<file path="src/rtl/cache_port_arbiter_pkg.sv">
// Shared definitions for the cache lookup-port arbiter: FSM encoding,
// default sizing and a width helper.
package cache_arb_pkg;

    typedef enum logic [1:0] {
        ST_IDLE     = 2'd0,
        ST_ISSUE    = 2'd1,
        ST_WAIT_RSP = 2'd2,
        ST_RESPOND  = 2'd3
    } arb_state_t;

    localparam int DEF_N_REQ     = 4;
    localparam int DEF_N_PA_BITS = 32;

    function automatic int clog2(input int value);
        int result;
        int v;
        result = 0;
        v = value - 1;
        while (v > 0) begin
            result++;
            v = v >> 1;
        end
        return result;
    endfunction

endpackage

</file>
<file path="src/rtl/cache_port_arbiter_rr_arbiter.sv">
// Combinational rotating-priority picker: the first set bit of req at or
// above ptr (wrapping) wins; also reused by the memory-side arbiters.
module rr_arbiter
    import cache_arb_pkg::*;
#(
    parameter int N     = DEF_N_REQ,
    parameter int IDX_W = (clog2(N) > 0) ? clog2(N) : 1
) (
    input  logic [N-1:0]     req,
    input  logic [IDX_W-1:0] ptr,
    output logic [N-1:0]     gnt,
    output logic [IDX_W-1:0] gnt_idx
);

    logic             found;
    logic [IDX_W-1:0] idx;

    always_comb begin
        gnt     = '0;
        gnt_idx = '0;
        found   = 1'b0;
        idx     = '0;
        for (int i = 0; i < N; i++) begin
            idx = IDX_W'((int'(ptr) + i) % N);
            if (!found && req[idx]) begin
                found    = 1'b1;
                gnt[idx] = 1'b1;
                gnt_idx  = idx;
            end
        end
    end

endmodule

</file>
<file path="src/rtl/cache_port_arbiter.sv">
// Round-robin arbiter sharing the cache tag-lookup port among N_REQ
// requesters: one outstanding request, response routed back to its owner.
module cache_port_arbiter
    import cache_arb_pkg::*;
#(
    parameter int N_REQ      = DEF_N_REQ,
    parameter int N_PA_BITS  = DEF_N_PA_BITS,
    parameter int N_CNT_BITS = 14,
    localparam int OWNER_W   = (clog2(N_REQ) > 0) ? clog2(N_REQ) : 1
) (
    input  logic                        clk,
    input  logic                        reset,
    input  logic [N_REQ-1:0]            req_valid,
    input  logic [N_REQ-1:0]            req_rw,
    input  logic [N_REQ*N_PA_BITS-1:0]  req_addr,
    output logic [N_REQ-1:0]            req_ready,
    output logic [N_REQ-1:0]            rsp_valid,
    output logic                        rsp_hit,
    output logic                        cache_req_valid,
    input  logic                        cache_req_ready,
    output logic                        cache_req_rw,
    output logic [N_PA_BITS-1:0]        cache_req_addr,
    input  logic                        cache_rsp_valid,
    input  logic                        cache_rsp_hit,
    output logic                        busy,
    output logic [OWNER_W-1:0]          owner,
    output logic [N_REQ*N_CNT_BITS-1:0] grant_count
);

    arb_state_t           state_reg, state_next;
    logic [OWNER_W-1:0]   rr_ptr_reg;
    logic [OWNER_W-1:0]   owner_reg;
    logic                 rw_reg;
    logic [N_PA_BITS-1:0] addr_reg;
    logic                 hit_reg;

    logic [N_REQ-1:0]     win_gnt;
    logic [OWNER_W-1:0]   win_idx;
    logic                 grant_fire;
    logic [OWNER_W-1:0]   ptr_next;

    rr_arbiter #(
        .N     (N_REQ),
        .IDX_W (OWNER_W)
    ) u_rr_arbiter (
        .req     (req_valid),
        .ptr     (rr_ptr_reg),
        .gnt     (win_gnt),
        .gnt_idx (win_idx)
    );

    // Grants are only offered while idle, so at most one request is in flight.
    assign req_ready  = (state_reg == ST_IDLE) ? win_gnt : '0;
    assign grant_fire = (state_reg == ST_IDLE) && (|(req_valid & req_ready));
    assign ptr_next   = (owner_reg == OWNER_W'(N_REQ - 1)) ? '0 : owner_reg + OWNER_W'(1);

    always_ff @(posedge clk or negedge reset) begin
        if (!reset) begin
            state_reg <= ST_IDLE;
        end else begin
            state_reg <= state_next;
        end
    end

    always_comb begin
        state_next = state_reg;
        case (state_reg)
            ST_IDLE:     if (grant_fire)      state_next = ST_ISSUE;
            ST_ISSUE:    if (cache_req_ready) state_next = ST_WAIT_RSP;
            ST_WAIT_RSP: if (cache_rsp_valid) state_next = ST_RESPOND;
            ST_RESPOND:                       state_next = ST_IDLE;
            default:                          state_next = ST_IDLE;
        endcase
    end

    always_ff @(posedge clk or negedge reset) begin
        if (!reset) begin
            rr_ptr_reg <= '0;
            owner_reg  <= '0;
            rw_reg     <= 1'b0;
            addr_reg   <= '0;
            hit_reg    <= 1'b0;
        end else begin
            if (grant_fire) begin
                owner_reg <= win_idx;
                rw_reg    <= req_rw[win_idx];
                addr_reg  <= req_addr[win_idx*N_PA_BITS +: N_PA_BITS];
            end
            if ((state_reg == ST_WAIT_RSP) && cache_rsp_valid) begin
                hit_reg <= cache_rsp_hit;
            end
            // Pointer moves past the owner only once its response is delivered.
            if (state_reg == ST_RESPOND) begin
                rr_ptr_reg <= ptr_next;
            end
        end
    end

    generate
        for (genvar gi = 0; gi < N_REQ; gi++) begin : g_req
            logic [N_CNT_BITS-1:0] cnt_reg;

            always_ff @(posedge clk or negedge reset) begin
                if (!reset) begin
                    cnt_reg <= '0;
                end else if (grant_fire && win_gnt[gi] && (cnt_reg != '1)) begin
                    cnt_reg <= cnt_reg + N_CNT_BITS'(1);
                end
            end

            assign grant_count[gi*N_CNT_BITS +: N_CNT_BITS] = cnt_reg;
            assign rsp_valid[gi] = (state_reg == ST_RESPOND) && (owner_reg == OWNER_W'(gi));
        end
    endgenerate

    assign rsp_hit         = (state_reg == ST_RESPOND) && hit_reg;
    assign cache_req_valid = (state_reg == ST_ISSUE);
    assign cache_req_rw    = rw_reg;
    assign cache_req_addr  = addr_reg;
    assign busy            = (state_reg != ST_IDLE);
    assign owner           = owner_reg;

endmodule
</file>
<file path="config.mk">
export PLATFORM = ihp-sg13g2
export DESIGN_NAME = cache_port_arbiter
export DESIGN_NICKNAME = d
export VERILOG_FILES = /design/src/rtl/cache_port_arbiter_pkg.sv /design/src/rtl/cache_port_arbiter_rr_arbiter.sv /design/src/rtl/cache_port_arbiter.sv
export SDC_FILE = /design/constraint.sdc
export NUM_CORES = 1
export LEC_CHECK = 0
export BUFFER_PORTS_ARGS = -buffer_cell sg13g2_buf_2
export CORE_ASPECT_RATIO = 0.75
export CORE_MARGIN = 20
export CORE_UTILIZATION = 45
export CTS_CLUSTER_DIAMETER = 120
export DETAILED_ROUTE_END_ITERATION = 16
export PLACE_DENSITY = 0.81
export SETUP_SLACK_MARGIN = 0.02
export SYNTH_ARGS = -nofsm -noshare
export SYNTH_HDL_FRONTEND = slang
export SYNTH_SLANG_ARGS = --single-unit
</file>
<file path="constraint.sdc">
create_clock -name clk -period 1.4 [get_ports clk]
set_clock_uncertainty 0.15 [all_clocks]
set_input_delay 0.28 -clock clk [delete_from_list [all_inputs] [get_ports clk]]
set_output_delay 0.28 -clock clk [all_outputs]
set_load 0.02 [all_outputs]
</file>
==> results.py, run 1 <==
metrics = {
    "power": {
        "seqPwrFrac": 0.395,
        "peakVddDrop_v": 0.009353,
        "switchingPower_mw": 3.696,
        "p_int_mw": 9.656,
        "power_density_mw_per_mm2": 905.3,
        "p_total_mw": 13.35,
        "p_clk_frac": 0.198,
        "switching_share": 0.2768,
        "combPwrFrac": 0.407,
        "p_leak_nw": 498.2,
    },
    "sta": {
        "rsz0062_at_grt": "true",
        "fin_crit_sh": 1.092,
        "setup_tns_ns": -2.769,
        "worstMarginPinSlew_ns": 0.2300,
        "layout_min_cycle_time_ns": 1.528,
        "timing.hold.ws_ns": 0.03034,
        "setup_viol": 48,
        "finalWorstSetupSlack_ns": -0.1283,
        "hold_viol": 0,
        "drv_fanout": 1,
        "max_freq_ghz": 0.6543,
        "final_max_slew_viol_count": 0,
        "slew_headroom": 0.9083,
    },
    "logic_synthesis": {
        "yosys_warnings": 1,
        "netlist_instances": 524,
        "ys_seq_elements": 96,
        "yosysTopAreaCellShare": 0.4852,
        "ys_seq_area_frac": 0.4852,
        "netlist_top_cells_area": "dfrbpq_1 (49%), mux2_1 (12%), o21ai_1 (5.8%), xnor2_1 (4.6%), nand2_1 (4.0%)",
        "syn_area_mm2": 0.009693,
        "synth_top_area_cell": "dfrbpq_1",
        "synth_cell_type_count": 30,
        "syn_area_per_cell_um2": 18.50,
        "syn_nets": 665,
    },
    "clock_tree": {
        "cts_made_buffers": 17,
        "path_clk_slew_ns": 0.03,
        "htreeDepth": 4,
        "clockBufferDepth": 2,
        "cts_hold_repair.buffers": 0,
        "cts-root-buf": "buf_8",
        "clk_latency_ns": 0.30,
        "clkSinkCount": 96,
        "cts_tree": "done",
    },
    "place": {
        "placed_area_mm2": 0.01279,
        "dp_cells": 864,
        "gp_congestion": 0.6445,
        "hpwlAfterDp_um": 21140,
        "port_buffers": 242,
    },
    "cells_and_area": {
        "instances_no_fill": 926,
        "largest_reg_flops": 56,
        "nFillCells": 881,
        "final_common_cell": "buf_2",
        "antenna_cells": 0,
        "drive_above_1_share": 0.4384,
        "layout_common_cells": "buf_2 (268), buf_1 (102), dfrbpq_1 (89), mux2_1 (64), o21ai_1 (62)",
        "stdcell_area_mm2": 0.01475,
        "syn_to_final_growth_pct": 52.17,
        "fin_nets": 1054,
    },
    "die": {
        "dieArea_mm2": 0.03500,
        "rows": 32,
        "io_pins": 243,
        "dieWidth_um": 209.5,
        "die_height_um": 167.1,
        "core_area_mm2": 0.02044,
        "start_util": 0.4743,
        "tap-cell-count": 0,
    },
    "critical_path": {
        "crit_arrival_ns": 1.10,
        "start_kind": "flip-flop",
        "timing.rr.start": "rr_ptr_reg[1]",
        "end_kind": "output pin",
        "reg2reg_slack_ns": -0.13,
        "worstPathMaxFanout": 5,
        "worstReg2RegEnd": "cache_req_addr[3]",
        "critPathRequiredTime_ns": 0.97,
        "r2r_cells": 10,
        "critPathKind": "reg -> out",
    },
    "drt": {
        "postRouteAntennaNets": 0,
        "wl_metal2_um": 13930,
        "metal3_length_um": 12210,
        "drtIter0Drc": 269,
        "drcViolationCount": 0,
        "finalWirelength_um": 26750,
        "wl_per_cell_um": 28.89,
        "dr.pass1.iters": 4,
        "viasPerCell": 5.629,
        "dr_wl_metal4_um": 614,
        "via_count": 5212,
    },
    "global_route": {
        "grt_pass1_vias": 5474,
        "grt_overflow": 0,
        "grt_first_pass_wirelength_um": 39280,
        "grt_antenna_before_repair": 0,
        "grt_max_degree": 17,
        "grt_usage": 0.09941,
    },
    "worst_hold_path": {
        "hold_depth": 2,
        "hp-class": "in -> reg",
        "min-delay-start": "cache_rsp_hit",
        "min_to": "hit_reg",
    },
    "outcome": {
        "violations": "fanout limit, setup timing",
        "status": "finished, violations left",
    },
    "job": {
        "cap_violations": 0,
    },
}
cells in the mapped netlist:
cell       n
buf_1     11
nor4_2     2
nand4_1   11
nor2b_1    7
or2_1      5
nand2b_1   6
nand2_1   53
nand3_1   16
xor2_1    14
and2_1     8
nor3_1    11
buf_8      6
dfrbpq_1  96
nor2_1    40
a21oi_2    2
a221oi_1   1
buf_2     11
inv_1     23
nor2_2     3
and4_1     9
a21o_1     4
mux4_1    10
buf_4      6
nor4_1     1
or3_1      1
o21ai_1   62
a21oi_1    8
mux2_1    64
xnor2_1   31
and3_1     2
metrics by stage:
| stage | utilization | setup WS [ns] |
|---|---|---|
| 4_1_cts | 0.7081 | -0.1184 |
| 6_report | 0.7217 | -0.1283 |
| 3_3_place_gp | 0.6254 | -0.1273 |
| 3_5_place_dp | 0.6258 | -0.1946 |
| 2_1_floorplan | - | -0.04954 |
| 5_1_grt | 0.7217 | -0.1854 |
how the worst max path moves through the flow:
stage	cells after the start	startpoint	slack (ns)	end
2_1_floorplan	7	g_req[3].cnt_reg[0]	-0.05	g_req[3].cnt_reg[10]
3_3_place_gp	8	req_valid[2]	-0.13	cache_req_addr[23]
3_5_place_dp	9	req_valid[2]	-0.19	g_req[0].cnt_reg[11]
4_1_cts	7	rr_ptr_reg[1]	-0.12	req_ready[0]
5_1_grt	7	rr_ptr_reg[1]	-0.19	req_ready[1]
6_report	7	rr_ptr_reg[1]	-0.13	req_ready[0]
critical path, stage by stage, from the launching register on:
cell      delay (ns)
dfrbpq_2        0.21
buf_2           0.09
nand2_2         0.05
a21o_1          0.13
a21oi_2         0.10
buf_8           0.10
buf_8           0.07
buf_8           0.07
routing by layer:
layer,global-route usage,up-vias,part of all wire
Metal2,0.2444,2423,0.52
Metal5,0,-,0
Metal4,0,0,0.023
Metal3,0.1625,110,0.46
Metal1,-,2679,-
power groups by stage:
| stage | combinational [mW] | sequential, mW | clock, mW |
|---|---|---|---|
| after floorplan | 2.41 | 5.68 | 0 |
| after global placement | 4.34 | 5.25 | 0 |
| after detailed placement | 4.44 | 5.29 | 0 |
| after CTS | 5.19 | 5.27 | 2.69 |
| after global routing | 5.76 | 5.34 | 2.79 |
| final | 5.43 | 5.27 | 2.65 |
cells by family after synthesis:
family	after synthesis	synth area share
AO/OA/AOI/OAI	77	0.07525
multiplexers	74	0.1591
buffers and inverters	57	0.05504
XOR/XNOR	45	0.06739
flip-flops	96	0.4852
AND/OR/NAND/NOR	175	0.1580
layout make-up:
| class | instances | area (um2) | share of cell area |
|---|---|---|---|
| clock buffer | 32 | 858.2 | 0.05819 |
| sequential | 96 | 4716 | 0.3197 |
| multi-input combinational | 371 | 4699 | 0.3186 |
| timing repair buffer | 404 | 4351 | 0.2950 |
| inverter | 23 | 125.2 | 0.008488 |
repair_timing:
item	in CTS	in global routing
pin swaps	39	32
resized for setup	82	53
setup endpoints to repair	73	92
hold endpoints to repair	0	0
setup buffers	27	9
gates cloned	0	0
No activity file was read; power rests on OpenSTA's default activity.
==> inputs of run 2 (changes only) <==
--- a/config.mk
+++ b/config.mk
@@ -8,11 +8,12 @@
 export BUFFER_PORTS_ARGS = -buffer_cell sg13g2_buf_2
 export CORE_ASPECT_RATIO = 0.75
 export CORE_MARGIN = 20
-export CORE_UTILIZATION = 45
+export CORE_UTILIZATION = 46
+export CTS_BUF_LIST = sg13g2_buf_2
 export CTS_CLUSTER_DIAMETER = 120
 export DETAILED_ROUTE_END_ITERATION = 16
-export PLACE_DENSITY = 0.81
-export SETUP_SLACK_MARGIN = 0.02
+export PLACE_DENSITY = 0.82
+export SETUP_SLACK_MARGIN = 0.2
 export SYNTH_ARGS = -nofsm -noshare
 export SYNTH_HDL_FRONTEND = slang
 export SYNTH_SLANG_ARGS = --single-unit
==> run 2 against run 1 <==
  * The flow still finishes with violations (fanout limit, setup timing)
  * Wire length increased by 9.4%
  * Clock power decreased by 59%
  * Sequential cell count unchanged
  * Clock-buffer cell count unchanged
  * Non-clock buffer count increased by 44
==> results.py, run 2 (synthesis results as in run 1) <==
metrics = {
    "outcome": {
        "status": "finished, violations left",
        "violations": "fanout limit, setup timing",
    },
    "global_route": {
        "grt_first_pass_wirelength_um": 40410,
        "grt_usage": 0.1037,
        "grt_overflow": 0,
        "grt_antenna_before_repair": 0,
        "grt_max_degree": 17,
        "grt_pass1_vias": 5578,
    },
    "cells_and_area": {
        "stdcell_area_mm2": 0.01513,
        "nFillCells": 844,
        "syn_to_final_growth_pct": 56.12,
        "final_common_cell": "buf_2",
        "drive_above_1_share": 0.5021,
        "antenna_cells": 0,
        "layout_common_cells": "buf_2 (287), buf_1 (107), buf_8 (65), mux2_1 (64), o21ai_1 (62)",
        "largest_reg_flops": 56,
        "instances_no_fill": 970,
        "fin_nets": 1098,
        "utilization": 0.7489,
    },
    "sta": {
        "timing.hold.ws_ns": 0.05363,
        "slew_headroom": 0.8992,
        "worstMarginPinSlew_ns": 0.2528,
        "fin_crit_sh": 1.167,
        "setup_viol": 80,
        "hold_viol": 0,
        "rsz0062_at_grt": "true",
        "setup_tns_ns": -10.53,
        "drv_fanout": 1,
        "layout_min_cycle_time_ns": 1.634,
        "final_max_slew_viol_count": 0,
        "finalWorstSetupSlack_ns": -0.2342,
        "max_freq_ghz": 0.6119,
    },
    "critical_path": {
        "critPathRequiredTime_ns": 0.97,
        "cp.depth": 7,
        "cp_cell_sequence": "buf_8, buf_8, nor2b_2, o21ai_1, a21oi_2, buf_2, buf_8",
        "end_kind": "output pin",
        "worst_path_largest_cell_delay_ns": 0.23,
        "timing.rr.start": "rr_ptr_reg[1]",
        "start_kind": "flip-flop",
        "worstReg2RegEnd": "g_req[2].cnt_reg[6]",
        "crit_path_end": "req_ready[2]",
        "worstPathMaxFanout": 4,
        "r2r_cells": 12,
        "cp-startpoint": "rr_ptr_reg[1]",
        "cp_num_buf_inv": 4,
        "reg2reg_slack_ns": -0.23,
        "crit_arrival_ns": 1.20,
        "crit_family": "buffers and inverters",
        "cp_common_cell": "buf_8",
        "critPathKind": "reg -> out",
        "slowest_stage": "dfrbpq_2",
    },
    "drt": {
        "drcViolationCount": 0,
        "viasPerCell": 5.687,
        "wl_metal2_um": 15220,
        "wl_per_cell_um": 30.17,
        "dr_wl_metal4_um": 1268,
        "metal3_length_um": 12770,
        "via_count": 5516,
        "postRouteAntennaNets": 0,
        "drtIter0Drc": 330,
        "finalWirelength_um": 29270,
        "dr.pass1.iters": 5,
    },
    "die": {
        "die_height_um": 165.7,
        "io_pins": 243,
        "rows": 32,
        "start_util": 0.4797,
        "dieWidth_um": 207.6,
        "tap-cell-count": 0,
        "dieArea_mm2": 0.03440,
        "core_area_mm2": 0.02021,
    },
    "clock_tree": {
        "clockBufferDepth": 2,
        "clk_latency_ns": 0.35,
        "cts_tree": "done",
        "cts_made_buffers": 17,
        "clkSinkCount": 96,
        "cts-root-buf": "buf_2",
        "htreeDepth": 4,
        "path_clk_slew_ns": 0.08,
    },
    "place": {
        "placed_area_mm2": 0.01291,
        "dp_slack_ns": -0.2147,
        "port_buffers": 242,
        "gp_congestion": 0.6584,
        "hpwlAfterDp_um": 21380,
        "dp_cells": 854,
    },
    "worst_hold_path": {
        "hp-class": "in -> reg",
    },
    "power": {
        "combPwrFrac": 0.489,
        "peakVddDrop_v": 0.01281,
        "switchingPower_mw": 3.643,
        "power_density_mw_per_mm2": 823.7,
        "p_clk_frac": 0.087,
        "p_total_mw": 12.46,
        "p_int_mw": 8.820,
        "seqPwrFrac": 0.424,
        "p_leak_nw": 466.1,
        "switching_share": 0.2923,
    },
    "job": {
        "cap_violations": 0,
    },
}
[run 2: cell types whose count changed in the layout (fill, tap and decap cells not counted), moves of 3 or more]
cell,change
dfrbpq_2,+43
buf_4,+3
nor2_2,-3
buf_16,-16
nor2_1,+3
dfrbpq_1,-43
buf_2,+19
buf_8,+31
buf_1,+5
[run 2: tightest hold or removal path: stages]
cell and delay, ns:
buf_2 0.06, mux2_1 0.11, nand2_1 0.04, o21ai_1 0.04
[run 2: cell type report]
cell class / count / area (um2) / area share
Sequential cell: 96 / 4794 / 0.3168
Inverter: 23 / 128.8 / 0.008513
Multi-Input combinational cell: 371 / 4710 / 0.3113
Timing Repair Buffer: 448 / 5209 / 0.3442
Clock buffer: 32 / 290.3 / 0.01918
[run 2: timing repair]
action / in CTS / in global routing
setup buffers: 51 / 31
hold buffers: 2 / 0
endpoints found under the hold margin: 2 / 0
pin swaps: 37 / 29
setup endpoints to repair: 116 / 148
gates resized for setup: 83 / 119
[run 2: metal layers]
metal   vias to the layer above  part of all wire  track usage
Metal2                     2550              0.52       0.2524
Metal1                     2764                 -            -
Metal3                      200              0.44       0.1699
Metal4                        2             0.043            0
Metal5                        -           0.00017            0
[run 2: how the worst min path moves through the flow]
stage,startpoint,endpoint,cells after the start
floorplan,g_req[0].cnt_reg[8],g_req[0].cnt_reg[8],1
global placement,g_req[0].cnt_reg[3],g_req[0].cnt_reg[3],1
detailed placement,g_req[0].cnt_reg[8],g_req[0].cnt_reg[8],1
CTS,cache_rsp_valid,hit_reg,3
global route,req_addr[86],cache_req_addr[22],4
finish,req_addr[73],cache_req_addr[9],4
[run 2: power groups by stage]
| stage | registers, mW | logic [mW] | clock network (mW) |
|---|---|---|---|
| 2_1_floorplan | 5.70 | 2.44 | 0 |
| 3_3_place_gp | 5.27 | 4.48 | 0 |
| 3_5_place_dp | 5.31 | 4.60 | 0 |
| 4_1_cts | 5.22 | 5.27 | 1.10 |
| 5_1_grt | 5.34 | 6.50 | 1.19 |
| 6_report | 5.28 | 6.10 | 1.08 |
